**src/rtl/speed_defs.vh**
```
// Shared constants for the speed controller: level width and default parameter values.
`ifndef SPEED_DEFS_VH
`define SPEED_DEFS_VH

`define SPEED_LEVEL_W     3
`define SPEED_MAX_LEVEL   7
`define SPEED_BASE_CYCLES 50_000_000

`endif

```
**src/rtl/speed_ctrl_pkg.sv**
```systemverilog
// Types, constants and helpers shared by the speed controller and its tick generator.
package speed_ctrl_pkg;

`include "speed_defs.vh"

  localparam int unsigned LevelW        = `SPEED_LEVEL_W;
  localparam int unsigned DefMaxLevel   = `SPEED_MAX_LEVEL;
  localparam int unsigned DefBaseCycles = `SPEED_BASE_CYCLES;

  typedef logic [LevelW-1:0] level_t;

  // Decoded change request; ReqHold is a request swallowed by saturation.
  typedef enum logic [1:0] {
    ReqNone,
    ReqUp,
    ReqDown,
    ReqHold
  } req_e;

  function automatic int unsigned period_of(int unsigned base, level_t lvl);
    return base >> lvl;
  endfunction

endpackage

```
**src/rtl/speed_ctrl_tick_gen.sv**
```systemverilog
// Prescaler: counts 0..iTERM, wraps, and emits a registered one-cycle tick after the terminal count.
module tick_gen #(
  parameter int unsigned CntW = 26
) (
  input  logic            iCLK,
  input  logic            iRST_n,
  input  logic            iCLEAR,
  input  logic [CntW-1:0] iTERM,
  output logic            oTICK
);

  logic [CntW-1:0] cnt_q, cnt_d;
  logic            tick_q, tick_d;

  // A clear outranks the terminal count so a level change never yields a stray tick.
  always_comb begin
    cnt_d  = cnt_q + CntW'(1);
    tick_d = 1'b0;
    if (iCLEAR) begin
      cnt_d = '0;
    end else if (cnt_q >= iTERM) begin
      cnt_d  = '0;
      tick_d = 1'b1;
    end
  end

  always_ff @(posedge iCLK or negedge iRST_n) begin
    if (!iRST_n) begin
      cnt_q  <= '0;
      tick_q <= 1'b0;
    end else begin
      cnt_q  <= cnt_d;
      tick_q <= tick_d;
    end
  end

  assign oTICK = tick_q;

endmodule

```
**src/rtl/speed_ctrl.sv**
```systemverilog
// Saturating speed-level register with a tick output whose period halves per level.
module speed_ctrl
  import speed_ctrl_pkg::*;
#(
  parameter int unsigned BASE_CYCLES = DefBaseCycles,
  parameter int unsigned MAX_LEVEL   = DefMaxLevel,
  parameter int unsigned RESET_LEVEL = 0
) (
  input  logic         iCLK,
  input  logic         iRST_n,
  input  logic         iENABLE,
  input  logic         iUP_DOWN,
  output logic [2:0]   oSPEED,
  output logic         oTICK,
  output logic         oAT_MAX,
  output logic         oAT_MIN
);

  localparam int unsigned CntW = $clog2(BASE_CYCLES);

  if (MAX_LEVEL > (2 ** LevelW) - 1) begin : g_bad_max
    $error("MAX_LEVEL does not fit in the level register");
  end
  if (64'(BASE_CYCLES) < (64'd1 << (MAX_LEVEL + 1))) begin : g_bad_base
    $error("BASE_CYCLES must be at least 2^(MAX_LEVEL+1)");
  end
  if (RESET_LEVEL > MAX_LEVEL) begin : g_bad_reset
    $error("RESET_LEVEL must not exceed MAX_LEVEL");
  end

  level_t          level_q, level_d;
  req_e            req;
  logic            change;
  logic [CntW-1:0] term;

  always_comb begin
    req = ReqNone;
    if (iENABLE) begin
      if (iUP_DOWN) begin
        req = (level_q == level_t'(MAX_LEVEL)) ? ReqHold : ReqUp;
      end else begin
        req = (level_q == '0) ? ReqHold : ReqDown;
      end
    end
  end

  always_comb begin
    level_d = level_q;
    unique case (req)
      ReqUp:   level_d = level_q + level_t'(1);
      ReqDown: level_d = level_q - level_t'(1);
      default: level_d = level_q;
    endcase
  end

  // Saturated requests are not changes and must leave the prescaler phase alone.
  assign change = (req == ReqUp) || (req == ReqDown);
  assign term   = CntW'(period_of(BASE_CYCLES, level_q) - 32'd1);

  always_ff @(posedge iCLK or negedge iRST_n) begin
    if (!iRST_n) begin
      level_q <= level_t'(RESET_LEVEL);
    end else begin
      level_q <= level_d;
    end
  end

  tick_gen #(
    .CntW (CntW)
  ) u_tick_gen (
    .iCLK   (iCLK),
    .iRST_n (iRST_n),
    .iCLEAR (change),
    .iTERM  (term),
    .oTICK  (oTICK)
  );

  assign oSPEED  = level_q;
  assign oAT_MAX = (level_q == level_t'(MAX_LEVEL));
  assign oAT_MIN = (level_q == '0);

endmodule
```
**config.mk**
```make
export PLATFORM = ihp-sg13g2
export DESIGN_NAME = speed_ctrl
export DESIGN_NICKNAME = d
export VERILOG_FILES = /design/src/rtl/speed_ctrl_pkg.sv /design/src/rtl/speed_ctrl_tick_gen.sv /design/src/rtl/speed_ctrl.sv
export VERILOG_INCLUDE_DIRS = /design/src /design/src/rtl
export SDC_FILE = /design/constraint.sdc
export NUM_CORES = 1
export LEC_CHECK = 0
export BUFFER_PORTS_ARGS = -buffer_cell sg13g2_buf_2
export CAP_MARGIN = 15
export CORE_ASPECT_RATIO = 0.8
export CORE_MARGIN = 20
export CORE_UTILIZATION = 25
export DETAILED_ROUTE_END_ITERATION = 12
export GPL_TIMING_DRIVEN = 1
export PLACE_DENSITY = 0.44
export SLEW_MARGIN = 15
export SYNTH_ARGS = -nofsm -noshare
export SYNTH_HDL_FRONTEND = slang
export SYNTH_SLANG_ARGS = --single-unit
```
**constraint.sdc**
```tcl
create_clock -name iCLK -period 2.2 [get_ports iCLK]
set_input_delay 0.44 -clock iCLK [delete_from_list [all_inputs] [get_ports iCLK]]
set_output_delay 0.44 -clock iCLK [all_outputs]
set_load 0.01 [all_outputs]
```
Word level (Yosys, flattened, before mapping)
Cells that the tools add are included.

Word-level logic and storage cells: 24. Input bits: 4. Output and inout port bits: 6. Register bits after elaboration: 30.

Shifts and indexed selects: 1. Equal/unequal tests: 3. Reductions and logical operators: 3. Magnitude comparators: 1. Add/sub/neg operators: 4. Mux-type cells: 9.

Operators with widths (count): $mux W26 (2); $add A26 B1 Y26 const B (1); $ge A26 B26 Y1 (1); $shr A26 B3 Y26 const A (1); $sub A26 B1 Y26 const B (1); $mux W2 (3); $pmux W3 S2 (1); $add A3 B1 Y3 const B (1); $eq A3 B3 Y1 const B (1); $logic_not A3 Y1 (1); $mux W1 (3); $sub A3 B1 Y3 const B (1); $eq A2 B1 Y1 const B (1); $eq A2 B2 Y1 const B (1); $reduce_bool A2 Y1 (1); $logic_or A1 B1 Y1 (1).

Depth between registers and ports, before layout
Gate-level depths: netlist (run 1).

Depth in word-level cells: 7. Gate-level depth with buffers: 12.

Hierarchy
A second synthesis (run 1) with hierarchy kept.

Cells, all modules: 278. Area, all modules: 3913.5 µm².

Modules (own cells, without submodules): tick_gen (sequential area each 1322.7 µm², area each 3236.8 µm², cells each 216, instances 1); speed_ctrl (sequential area each 147.0 µm², area each 676.7 µm², cells each 62, instances 1).

Worst setup path before layout (run 1)
Ideal clock, no wire load.

Path type: reg2reg. From: register u_tick_gen.cnt_q[2]. To: register u_tick_gen.cnt_q[25]. Setup time: 0.118 ns. Arrival time: 1.414 ns. Buffers on the path: 0. Slack: 0.668 ns. Period minus slack after synthesis: 1.532 ns. Cell stages (with the launch flop): 8. Cell sequence: dfrbpq_1 nand4_1 or4_2 nor4_2 and4_1 nand2_2 o21ai_1 and3_1.

Longest elaborated chain between the ends: 3. Elaborated cells on any way between the ends: 4. Classes of those cells: add/sub: 1; order compare: 1; mux: 2.

Ends and longest elaborated chain: from (decl) (RTL line speed_ctrl_tick_gen.sv:12) `logic [CntW-1:0] cnt_q, cnt_d;`; from (signal assigned) (RTL line speed_ctrl_tick_gen.sv:32) `cnt_q <= cnt_d;`; $add A26 B1 Y26 / $ge A26 B26 Y1 (equally long branches) (RTL line speed_ctrl_tick_gen.sv:17, speed_ctrl_tick_gen.sv:21); $mux W26 * (RTL line speed_ctrl_tick_gen.sv:21) `end else if (cnt_q >= iTERM) begin`; $mux W26 * (RTL line speed_ctrl_tick_gen.sv:19) `if (iCLEAR) begin`; named net u_tick_gen.cnt_d[25] (RTL line speed_ctrl_tick_gen.sv:12).

Mark *: on every way through the listed nets, which the timed path passes. The rest lies on a longest branch. A chain may end at the register's enable or synchronous reset.

Final worst setup path (run 1)
From: register level_q[0], in the netlist oSPEED[0]. To: register u_tick_gen.cnt_q[9].

Longest elaborated chain between the ends: 7. Elaborated cells on any way between the ends: 14. Classes of those cells: add/sub: 1; order compare: 1; eq/ne: 3; shift: 1; mux: 6; reduce/logical: 2.

Ends and longest elaborated chain: from (decl) (RTL line speed_ctrl.sv:31) `level_t level_q, level_d;`; from (signal assigned) (RTL line speed_ctrl.sv:62) `level_q <= level_t'(RESET_LEVEL);`; from (signal assigned) (RTL line speed_ctrl.sv:64) `level_q <= level_d;`; branches (longest 6 deep; another with $sub A26 B1 Y26); $mux W26 * (RTL line speed_ctrl_tick_gen.sv:19); named net u_tick_gen.cnt_d[9] (RTL line speed_ctrl_tick_gen.sv:12).

Mark *: on every way through the listed nets, which the timed path passes.

==> results list, run 1 <==
- Outcome: complete, no violations
- In the final design database the tool counted 372 nets.
* Worst setup slack before clock tree synthesis: -0.0580 ns
- The number of max-fanout violations in the final report came to 0.
- For the finished layout, the period the worst path requires is 1.82 ns.
- Number of different library cells in the post-synthesis netlist: 33
* Routed len/inst: 26.0 um
- TritonCTS created 9 clock buffers.
- Relative to the synthesized area, the layout overhead comes to 9.93%.
- Category of cells accounting for the largest share of critical-path delay: buffers and inverters
* Largest net degree at the start of global routing: 9
- Count of boundary I/O pins: 10
- Synthesis produced a netlist whose cell count is 327.
- Buffers and inverters on the worst path: 4
* Area contributors post-synth: sg13g2_dfrbpq_1 33%, sg13g2_and3_1 7.7%, sg13g2_xnor2_1 6.5%, sg13g2_o21ai_1 5.5%, sg13g2_a21oi_1 4.3%
- The signal on the critical path passes through buf_2 -> buf_1 -> nand3_1 -> nor2_1 -> or4_1 -> a21oi_1 -> a221oi_1 -> buf_2 -> buf_2 -> and3_1.
- Avg Inst Size Synth: 13.6 um2
* Top flip-flop cell by instance count after synthesis: sg13g2_dfrbpq_1
- Across all register-to-register paths, the minimum setup slack is 0.38 ns.
* Max Cap Violations: 0
* Power density cells: 376 mW/mm2
* Ratio of final minimum period to clock period: 82.8%
- Startpoint Class: flop
- Final routed wirelength across all metal layers: 9550 um
- Endpoint type of the worst setup path: flop
* Number of warnings printed during yosys synthesis: 1
- In this run the core area contains 30 standard-cell rows.
* Yosys reg bits: 30
- Final Max Slew Viols: 0
* Critical path class: flop to flop
- Largest clock skew in the final design: 0.00399 ns
* Port bufs: 9
- Total Negative Setup Slacks: 0 ns
* Diodes inserted: 0
- Area taken by multi-input logic gates: 0.00262 mm2
* Slowest stage cell on the critical path: sg13g2_nand3_1
- The H-tree was split into 3 levels.
- The clock passes through at most 2 buffers.
- Based on the critical path, the design can be clocked at up to 549 MHz.
* Fraction of final layout cells sized beyond drive strength 1: 8.97%
- Share of synthesized area occupied by flip-flops and latches: 33.1%
- Last weighted congestion value of the routability-driven placer: 0.468
- DR iter-0 viols: 143
* Count of fill cells added during filler insertion: 1173
- Effective utilization at floorplan: 26.3%
* Arr. time, crit path: 1.87 ns
- Of all nets on the critical path, the largest fanout is 8.
- Most common cell in the synthesized netlist: sg13g2_dfrbpq_1
- In the routed design, unresolved DRC markers number 0.
- Number of resized instances in the post-cts repair step: 0
- Across every metal layer, demand over resource in global routing totals 4.45%.
- ANT nets after route: 0
* Final cell utilization of the core: 28.9%
- Most frequent cells after synthesis: 30 x sg13g2_dfrbpq_1, 27 x sg13g2_and3_1, 27 x sg13g2_o21ai_1, 24 x sg13g2_nand2_1
* Clock Sinks: 30
- The tightest min-delay check is of the flop to flop type.
* Overall die width: 189 um
- The worst pin sits at a relative slew slack of 88.6%.
- Total placed cells including tap cells: 353
- Count of final hold-check violations: 0
- Longest individual stage delay on the worst path: 0.27 ns
* Cell area reported after detailed placement: 0.00462 mm2
- The die covers 0.0301 mm2.
* Cell type with the highest aggregate area in the netlist: sg13g2_dfrbpq_1
- CTS tree: done
- Vias in the first global route: 2536
- In this run the static leakage power is 761 nW.
- The initial antenna violation count is 0.
* Vias per inst: 6.53
- Overall die height: 159 um
- The first global-routing pass estimated 15700 um of wire.
* Area share of the largest cell type after synthesis: 33.1%
- Worst IR drop on VDD: 3.48 mV
- At the worst endpoint, the required time is 2.25 ns.
- When the netlist entered floorplanning its net count stood at 331.
* Setup Viol. Count Final: 0
- Top cell by count, worst path: sg13g2_buf_2
* Final Instance Area: 0.00488 mm2
* Leftover overflow at the end of global routing: 0
* Combined flip-flop and latch cell area: 0.00147 mm2
- Post-synthesis instance area: 0.00444 mm2
* Pin slew with the least headroom to its limit: 0.285 ns
- After clock tree synthesis, the clock-pin slew on the worst setup and hold paths is 0.03 ns.
- Setup slack closes at 0.379 ns.
- The design received a total of 0 well taps at floorplan.
* Vias post-DR: 2404
- Detailed placement ended at an HPWL of 7320 um.
- The pre-antenna-repair detailed-routing pass consisted of 4 iterations.
- The count of cells in the finished layout, fillers not included, comes to 368.
* Clock latency on the worst-skew pair: 0.17 ns
- Unrepaired setup endpoints after global routing: no
- The core region is 0.0169 mm2.
* Library cell used as clock root buffer: sg13g2_buf_8
## worst reg2reg max path: stages, from the launching register on
cell and delay (ns):
sg13g2_dfrbpq_1 0.24, sg13g2_buf_2 0.15, sg13g2_buf_1 0.19, sg13g2_nand3_1 0.27, sg13g2_nor2_1 0.10, sg13g2_or4_1 0.11
sg13g2_a21oi_1 0.06, sg13g2_a221oi_1 0.18, sg13g2_buf_2 0.15, sg13g2_buf_2 0.13, sg13g2_and3_1 0.13
## routing by layer
layer | vias up | track usage, % | routed length (um)
Metal5 | - | 0 | 0
Metal4 | 0 | 0 | 172
Metal3 | 39 | 8.54 | 5010
Metal2 | 1120 | 9.28 | 4370
Metal1 | 1245 | - | -
## sequential cells by signal, summed over array words and instances, names as in the netlist
signal,flops
u_tick_gen.cnt_q,26
oSPEED,3
u_tick_gen.oTICK,1
## report_power, final
group          internal (mW)  switching [mW]
Clock                  0.302           0.176
Combinational          0.217           0.308
Sequential             0.794          0.0380
## stage by stage
step / hold WS (ns) / power (mW)
3_5_place_dp: 0.379 / 1.37
4_1_cts: 0.392 / 1.85
3_3_place_gp: 0.378 / 1.37
5_1_grt: 0.415 / 1.93
6_report: 0.388 / 1.84
2_1_floorplan: 0.349 / 1.20
## kinds of logic after synthesis
logic type      after synthesis  share of synthesized area [%]
flops                        30                           33.1
xor+xnor                     26                           8.50
simple gates                153                           33.6
buf+inv                      46                           7.81
compound gates               69                           15.8
mux                           3                           1.23
## layout by cell type, fill, tap and decap left out, types with 2 or more instances in the layout
cell / instances
sg13g2_inv_1: 22
sg13g2_nand3b_1: 5
sg13g2_xor2_1: 6
sg13g2_nor4_1: 3
sg13g2_and4_1: 2
sg13g2_buf_1: 37
sg13g2_and2_1: 5
sg13g2_nand2_1: 24
sg13g2_o21ai_1: 27
sg13g2_a21oi_1: 21
sg13g2_a21o_1: 2
sg13g2_dfrbpq_1: 30
sg13g2_and3_1: 27
sg13g2_nor2_1: 18
sg13g2_nor2b_1: 11
sg13g2_nand3_1: 21
sg13g2_mux2_1: 3
sg13g2_nand2b_1: 9
sg13g2_or2_1: 5
sg13g2_xnor2_1: 20
sg13g2_nor3_1: 10
sg13g2_nand4_1: 6
sg13g2_buf_8: 10
sg13g2_a22oi_1: 10
sg13g2_buf_2: 18
sg13g2_a221oi_1: 9
## worst paths after layout
kind | start | end | depth (start not counted)
max in group asynchronous | iRST_n | u_tick_gen.cnt_q[8] | 3
min | u_tick_gen.cnt_q[0] | u_tick_gen.cnt_q[0] | 2
max | oSPEED[0] | u_tick_gen.cnt_q[9] | 10
max reg2reg | oSPEED[0] | u_tick_gen.cnt_q[9] | 10
min reg2reg | u_tick_gen.cnt_q[0] | u_tick_gen.cnt_q[0] | 2
min in group asynchronous | iRST_n | u_tick_gen.cnt_q[14] | 1
## layout make-up
| class | count | area share [%] |
|---|---|---|
| clock buffers | 9 | 4.35 |
| clock inverters | 2 | 0.223 |
| inverters | 20 | 2.23 |
| multi-input cells | 251 | 53.7 |
| flip-flops and latches | 30 | 30.1 |
| repair buffers | 56 | 9.33 |
## what timing repair did
item,in CTS,in global routing
endpoints found under the setup margin,21,0
setup buffers,4,0
hold buffers,0,0
(Power assumes the default switching activity.)
==> run 2: changes to the inputs <==
Clock period 2.2 ns to 1.75 ns, I/O delays scaled along.
==> run 2 against run 1 <==
Worst hold slack improved by 0.0017 ns. Clock power rose by 27%. Global-route usage fell by 0.11 points. Routed wire length fell by 0.88%. Final area rose by 2.3%. Power rose by 29%. Clock skew rose by 0.00081 ns. Sequential power rose by 26%. Utilization rose by 0.67 points. First-iteration DRC count fell by 21%. Clock-buffer cell count did not move. Via count fell by 0.21%. Critical endpoint is now u_tick_gen.cnt_q[22].
==> results list, run 2 (synthesized netlist as in run 1, its figures left out) <==
* Outcome: complete, no violations
- The critical path starts at oSPEED[1].
- The HPWL after detailed placement is 7230 um.
* Worst setup slack before clock tree synthesis: 0.0519 ns
- Worst IR drop on VDD: 3.59 mV
- Detailed-router iteration count before antenna repair: 4
- Last weighted congestion value of the routability-driven placer: 0.469
- Setup repair after global routing left no endpoint under its margin.
- Longest individual stage delay on the worst path: 0.23 ns
- Number of well-tap cells placed: 0
* Total placed cells including tap cells: 361
- Detailed routing inserted a total of 2399 vias.
* Count of final hold-check violations: 0
- The post-route netlist has 10.7% of its cells at a drive strength greater than 1.
* Commonest non-fill, non-tap cell in the layout: sg13g2_buf_1
- Arr. time, crit path: 1.69 ns
- The critical path is of the flop to flop type.
- The worst hold path belongs to the class flop to flop.
- Port bufs: 9
- Setup violations remaining at the end of the flow were counted as 0.
- ANT nets after route: 0
- Number of levels in the clock H-tree: 3
- Cells on worst reg2reg path: 11
- Number of clock buffers inserted by TritonCTS: 9
- The number of max-fanout violations in the final report is 0.
* Startpoint Class: flop
- TritonCTS built the clock tree.
* Leftover overflow at the end of global routing: 0
- Post-Route Hold Slack: 0.389 ns
- Period minus WS final: 1.64 ns
- In this run the standard cell core region covers 0.0169 mm2.
- The initialized floorplan defines 30 standard-cell rows.
- Overall die width: 189 um
* Register with the most flip-flops: u_tick_gen.cnt_q
- Vias per inst: 6.43
* Count of unresolved DRC violations after routing: 0
- Along the worst path, the maximum fanout reaches 8.
- Wire length of the first global-routing pass: 15200 um
* Vias in the first global route: 2465
- Clock slew at reported path FFs: 0.03 ns
- Clock latency on the worst-skew pair: 0.18 ns
- Area Growth Syn to Fin: 12.5%
* Lkg Pwr: 757 nW
* Relative slew slack: 88.8%
- The die covers 0.0301 mm2.
- Cts-stage hold buffer count: 0
* Antenna violations before repair: 0
- Filler-free cell count of the finished design: 373
* Pin slew with the least headroom to its limit: 0.282 ns
* GRT Total Usage: 4.34%
* Total Negative Setup Slacks: 0 ns
* Worst r2r src: oSPEED[1]
* Flip-flop count of the largest register, all copies and words added: 26
- The root buffer cell chosen for the clock tree is sg13g2_buf_8.
* Cells along the critical path: buf_8 -> buf_2 -> nand2b_1 -> a21oi_1 -> o21ai_1 -> nand3_1 -> and3_1 -> a221oi_1 -> buf_8 -> buf_2 -> and3_1
- Routed len/inst: 25.4 um
* Most frequent cells in the layout: 38 x sg13g2_buf_1, 27 x sg13g2_o21ai_1, 27 x sg13g2_and3_1, 27 x sg13g2_dfrbpq_1, 24 x sg13g2_nand2_1
- 10 I/O pins were placed.
- The die is 159 um tall.
- STA puts the critical path data required time at 1.81 ns.
* Largest clock skew in the final design: 0.00480 ns
- Entering global routing, the biggest net connects 9 pins.
- Final routed wirelength across all metal layers: 9470 um
- Effective utilization at floorplan: 26.3%
- The worst hold path begins at u_tick_gen.cnt_q[19].
* Ratio of final minimum period to clock period: 93.7%
- Max-cap violations in this run came to 0.
- Clock Sinks: 30
- Slowest stage cell on the critical path: sg13g2_dfrbpq_2
- The net count of the finished layout is 377.
- The repair_antennas step left the layout with diodes totalling 0.
- The worst setup path is captured at a flop.
- In this run the deepest clock path goes through 2 buffers.
* DR iter-0 viols: 113
- Counting instances, the worst hold path has a depth of 2.
- In the post-route analysis, the smallest setup slack over all paths is 0.111 ns.
- The max-slew violation count was 0.
- Power density cells: 475 mW/mm2
- Static timing analysis puts the maximum clock frequency at 610 MHz.
==> run 2: changes by cell type in the layout (fill, tap and decap cells not counted) <==
| cell | previous run | this run |
|---|---|---|
| sg13g2_buf_8 | 10 | 14 |
| sg13g2_dfrbpq_2 | 0 | 3 |
| sg13g2_buf_1 | 37 | 38 |
| sg13g2_buf_2 | 18 | 17 |
| sg13g2_buf_4 | 0 | 1 |
| sg13g2_dfrbpq_1 | 30 | 27 |
==> run 2: power by group <==
group	total (mW)	switching (mW)	internal, mW
combinational	0.712	0.397	0.315
sequential	1.05	0.0497	1.00
clock	0.606	0.225	0.380
==> run 2: metrics by stage <==
stage | area [um2] | util, % | total power, mW
after floorplan | 4440 | - | 1.51
after global placement | 4750 | 28.2 | 1.77
after detailed placement | 4750 | 28.2 | 1.76
after CTS | 4980 | 29.5 | 2.38
after global routing | 4990 | 29.6 | 2.50
final | 4990 | 29.6 | 2.37
==> run 2: what timing repair did <==
| action | 4_1_cts | 5_1_grt |
|---|---|---|
| hold endpoints to repair | 0 | 0 |
| setup buffers | 0 | 1 |
| resized for setup | 0 | 5 |
| endpoints found under the setup margin | 0 | 23 |
==> run 2: final cells by class <==
class                           count  area [um2]
Inverter                           20         109
Multi-Input combinational cell    251        2620
Clock inverter                      2        10.9
Sequential cell                    30        1480
Clock buffer                        9         212
Fill cell                        1173       11900
Timing Repair Buffer               61         562
==> run 2: worst paths after layout <==
check                                        to  slack [ns]
hold reg to reg            u_tick_gen.cnt_q[19]        0.39
min in group asynchronous  u_tick_gen.cnt_q[15]        0.40
hold / removal             u_tick_gen.cnt_q[19]        0.39
setup reg to reg           u_tick_gen.cnt_q[22]        0.11
setup / recovery           u_tick_gen.cnt_q[22]        0.11
max in group asynchronous  u_tick_gen.cnt_q[24]        0.99
==> run 2: worst max-delay path, delay by kind of cell (launching register included) <==
kind	cells	cell delay, ns
buffers and inverters	4	0.46
AND/OR/NAND/NOR	4	0.43
AO/OA/AOI/OAI	3	0.40
flip-flops	1	0.23
==> run 2: layer usage <==
metal / track usage, % / vias to the layer above / share of wire (%) / routed length (um)
Metal2: 9.39 / 1110 / 46 / 4360
Metal1: - / 1258 / - / -
Metal3: 8.09 / 31 / 53 / 4980
Metal5: 0 / - / 0 / 0
Metal4: 0 / 0 / 1.4 / 128
==> run 3: changes to the inputs <==
Settings changed: REMOVE_ABC_BUFFERS set to 1.
==> run 3 against run 2 <==
Worst hold slack got worse by 0.025 ns. Fmax decreased by 2.7%. Clock skew decreased by 0.0021 ns. Global-route usage increased by 0.077 points. Combinational power increased by 7.9%. Sequential cell count unchanged. Sequential power about the same. Register-to-register slack got worse by 0.04 ns. First-iteration DRC count decreased by 14%. Setup slack got worse by 0.045 ns. Largest power group unchanged.
==> results list, run 3 (synthesized netlist as in run 1, its figures left out) <==
- Once the floorplan was initialized, standard cells occupied 26.3% of the core.
- The internal portion of the total power is 1.74 mW.
- Using the TritonRoute via totals, the vias-per-cell ratio works out to 6.55.
- Data on the critical path is required at its endpoint by 1.80 ns.
* CTS tree: done
- Of all nets on the critical path, the largest fanout is 8.
* Register with the most flip-flops: u_tick_gen.cnt_q
* Worst IR drop on VDD: 5.22 mV
* Area Growth Syn to Fin: 13.5%
* Final Max Slew Viols: 0
- Clock power share: 24.6%
* Overall die width: 189 um
* Outcome: complete, no violations
- During I/O placement, the number of pins put on the boundary was 10.
- Worst Hold End: oSPEED[2]
- After floorplanning, the core was sized to cover 0.0169 mm2.
* Clock latency on the worst-skew pair: 0.17 ns
* GRT Total Usage: 4.42%
- Setup violations remaining at the end of the flow were counted as 0.
* Final layout net count: 376
- The first global-routing pass estimated 15600 um of wire.
* Antenna violations before repair: 0
- Detailed-router iteration count before antenna repair: 4
- The number of max-fanout violations in the final report was 0.
- The routed design uses 5200 um of Metal3 wire.
* Count of final hold-check violations: 0
- For this design the total switching power over the nets is 0.681 mW.
- Net switching share of the total power: 28.2%
- The critical path is of the flop to flop type.
- In this run, flip-flops and latches consume 43.7% of the power.
* Filler-free cell count of the finished design: 372
- The top cell types in the final layout, fill and taps aside, are 36 x sg13g2_buf_1, 27 x sg13g2_o21ai_1, 27 x sg13g2_and3_1, 27 x sg13g2_dfrbpq_1, 24 x sg13g2_nand2_1.
- Routed len/inst: 26.2 um
- Overall die height: 159 um
- Leftover overflow at the end of global routing: 0
- Flip-flop count of the largest register, all copies and words added: 26
* Vias in the first global route: 2557
- The detail route stage leaves a number of antenna-violating nets equal to 0.
- The die covers 0.0301 mm2.
* Power density cells: 480 mW/mm2
- The initialized floorplan defines 30 standard-cell rows.
* Largest clock skew in the final design: 0.00274 ns
- Worst r2r src: oSPEED[1]
- Library cell used as clock root buffer: sg13g2_buf_8
- The endpoint identified for the worst register-to-register timing path is u_tick_gen.cnt_q[0].
- Clock Sinks: 30
* Cell area reported after detailed placement: 0.00470 mm2
- Detailed routing inserted a total of 2436 vias.
- Lkg Pwr: 759 nW
- The number of hold buffers added after CTS was 0.
- Fraction of final layout cells sized beyond drive strength 1: 11.8%
* HP Start: oSPEED[1]
- Measured in cells, the most critical reg-to-reg path has a length of 10.
- Final Instance Area: 0.00504 mm2
- For this floorplan the total number of well-tap instances is 0.
* DR iter-0 viols: 97
- Final routed wirelength across all metal layers: 9750 um
- 0 antenna diodes ended up in the layout.
* Endpoint type of the worst setup path: flop
- Max Cap Violations: 0
- The longest clock path from root to sink contains 2 buffers.
* Period minus WS final: 1.68 ns
- Port bufs: 9
- Last weighted congestion value of the routability-driven placer: 0.465
- Detailed placement ended at an HPWL of 7440 um.
- Commonest non-fill, non-tap cell in the layout: sg13g2_buf_1
- Clock slew at reported path FFs: 0.03 ns
* Number of levels in the clock H-tree: 3
- In the final routing, the length of wire on Metal2 measures 4370 um.
- Count of fill cells added during filler insertion: 1153
- Startpoint Class: flop
- After detailed routing, the number of remaining DRC violations is 0.
* Total placed cells including tap cells: 357
- Unrepaired setup endpoints after global routing: yes
- Combinational logic is responsible for 31.8% of the overall power.
- For the pin with the worst max-slew slack, the measured transition is 0.274 ns.
- The worst register-to-register path has a setup slack of 0.07 ns.
- Final hold analysis gives a worst-case slack of 0.364 ns.
- Sum of Metal4 wire segment lengths after detailed routing: 162 um
- Largest net degree at the start of global routing: 9
* Highest clock rate: 594 MHz
- Headroom to the max-slew limit came out at 89.1%.
* Arr. time, crit path: 1.74 ns
* Ratio of final minimum period to clock period: 96.2%
- Worst hold path class: flop to flop
- The number of clock buffers added by TritonCTS is 9.
- Hold path cells: 2
==> run 3: cell types whose count changed in the layout (fill, tap and decap cells not counted), sizes merged <==
cell  previous run  this run
buf             70        69
==> run 3: cell type report <==
cell class | instances | area (um2) | area share (%)
clock buffer | 9 | 212 | 4.21
sequential | 30 | 1480 | 29.3
clock inverter | 2 | 10.9 | 0.216
multi-input combinational | 251 | 2640 | 52.4
inverter | 20 | 109 | 2.16
timing repair buffer | 60 | 591 | 11.7
==> run 3: power groups by stage <==
stage,clock network [mW],logic [mW],registers (mW)
floorplan,0,0.325,1.12
finish,0.594,0.768,1.05
global placement,0,0.695,1.05
global route,0.633,0.840,1.06
detailed placement,0,0.696,1.05
CTS,0.606,0.699,1.04
==> run 3: metal layers <==
| layer | GRT usage (%) | vias up | part of all wire (%) |
|---|---|---|---|
| Metal1 | - | 1261 | - |
| Metal2 | 9.08 | 1137 | 45 |
| Metal3 | 8.60 | 35 | 53 |
| Metal4 | 0 | 3 | 1.7 |
| Metal5 | 0 | - | 0.11 |
==> run 3: worst max-delay path by stage <==
stage | startpoint | to | slack (ns) | cells past startpoint
6_report | oSPEED[1] | u_tick_gen.cnt_q[0] | 0.07 | 10
5_1_grt | oSPEED[0] | u_tick_gen.cnt_q[16] | -0.008 | 11
4_1_cts | oSPEED[0] | u_tick_gen.cnt_q[10] | 0.01 | 11
3_5_place_dp | oSPEED[0] | u_tick_gen.cnt_q[16] | 0.03 | 11
3_3_place_gp | oSPEED[0] | u_tick_gen.cnt_q[10] | 0.01 | 11
2_1_floorplan | oSPEED[0] | u_tick_gen.cnt_q[10] | -0.54 | 7
==> run 3: metrics by stage <==
step                power [mW]  setup slack, ns  TNS (ns)  util, %
floorplan                 1.44           -0.542    -14.50        -
global placement          1.75           0.0132         0     27.9
detailed placement        1.75           0.0334         0     27.9
CTS                       2.35          0.00983         0     29.2
global route              2.54         -0.00830   -0.0281     29.9
finish                    2.42           0.0657         0     29.9
==> run 3: what timing repair did <==
item,CTS,global route
pin swaps,0,5
gates resized for setup,0,16
cloned,0,0
endpoints found under the setup margin,1,27
setup buffers,1,3
==> run 3: critical path, stage by stage, from the launching register on <==
cell and delay [ns]:
sg13g2_dfrbpq_2 0.21, sg13g2_buf_8 0.10, sg13g2_nor2_1 0.17, sg13g2_mux2_1 0.15, sg13g2_nand3b_1 0.08, sg13g2_a221oi_1 0.21
sg13g2_and4_1 0.21, sg13g2_a221oi_1 0.10, sg13g2_buf_2 0.15, sg13g2_buf_8 0.10, sg13g2_and3_1 0.08
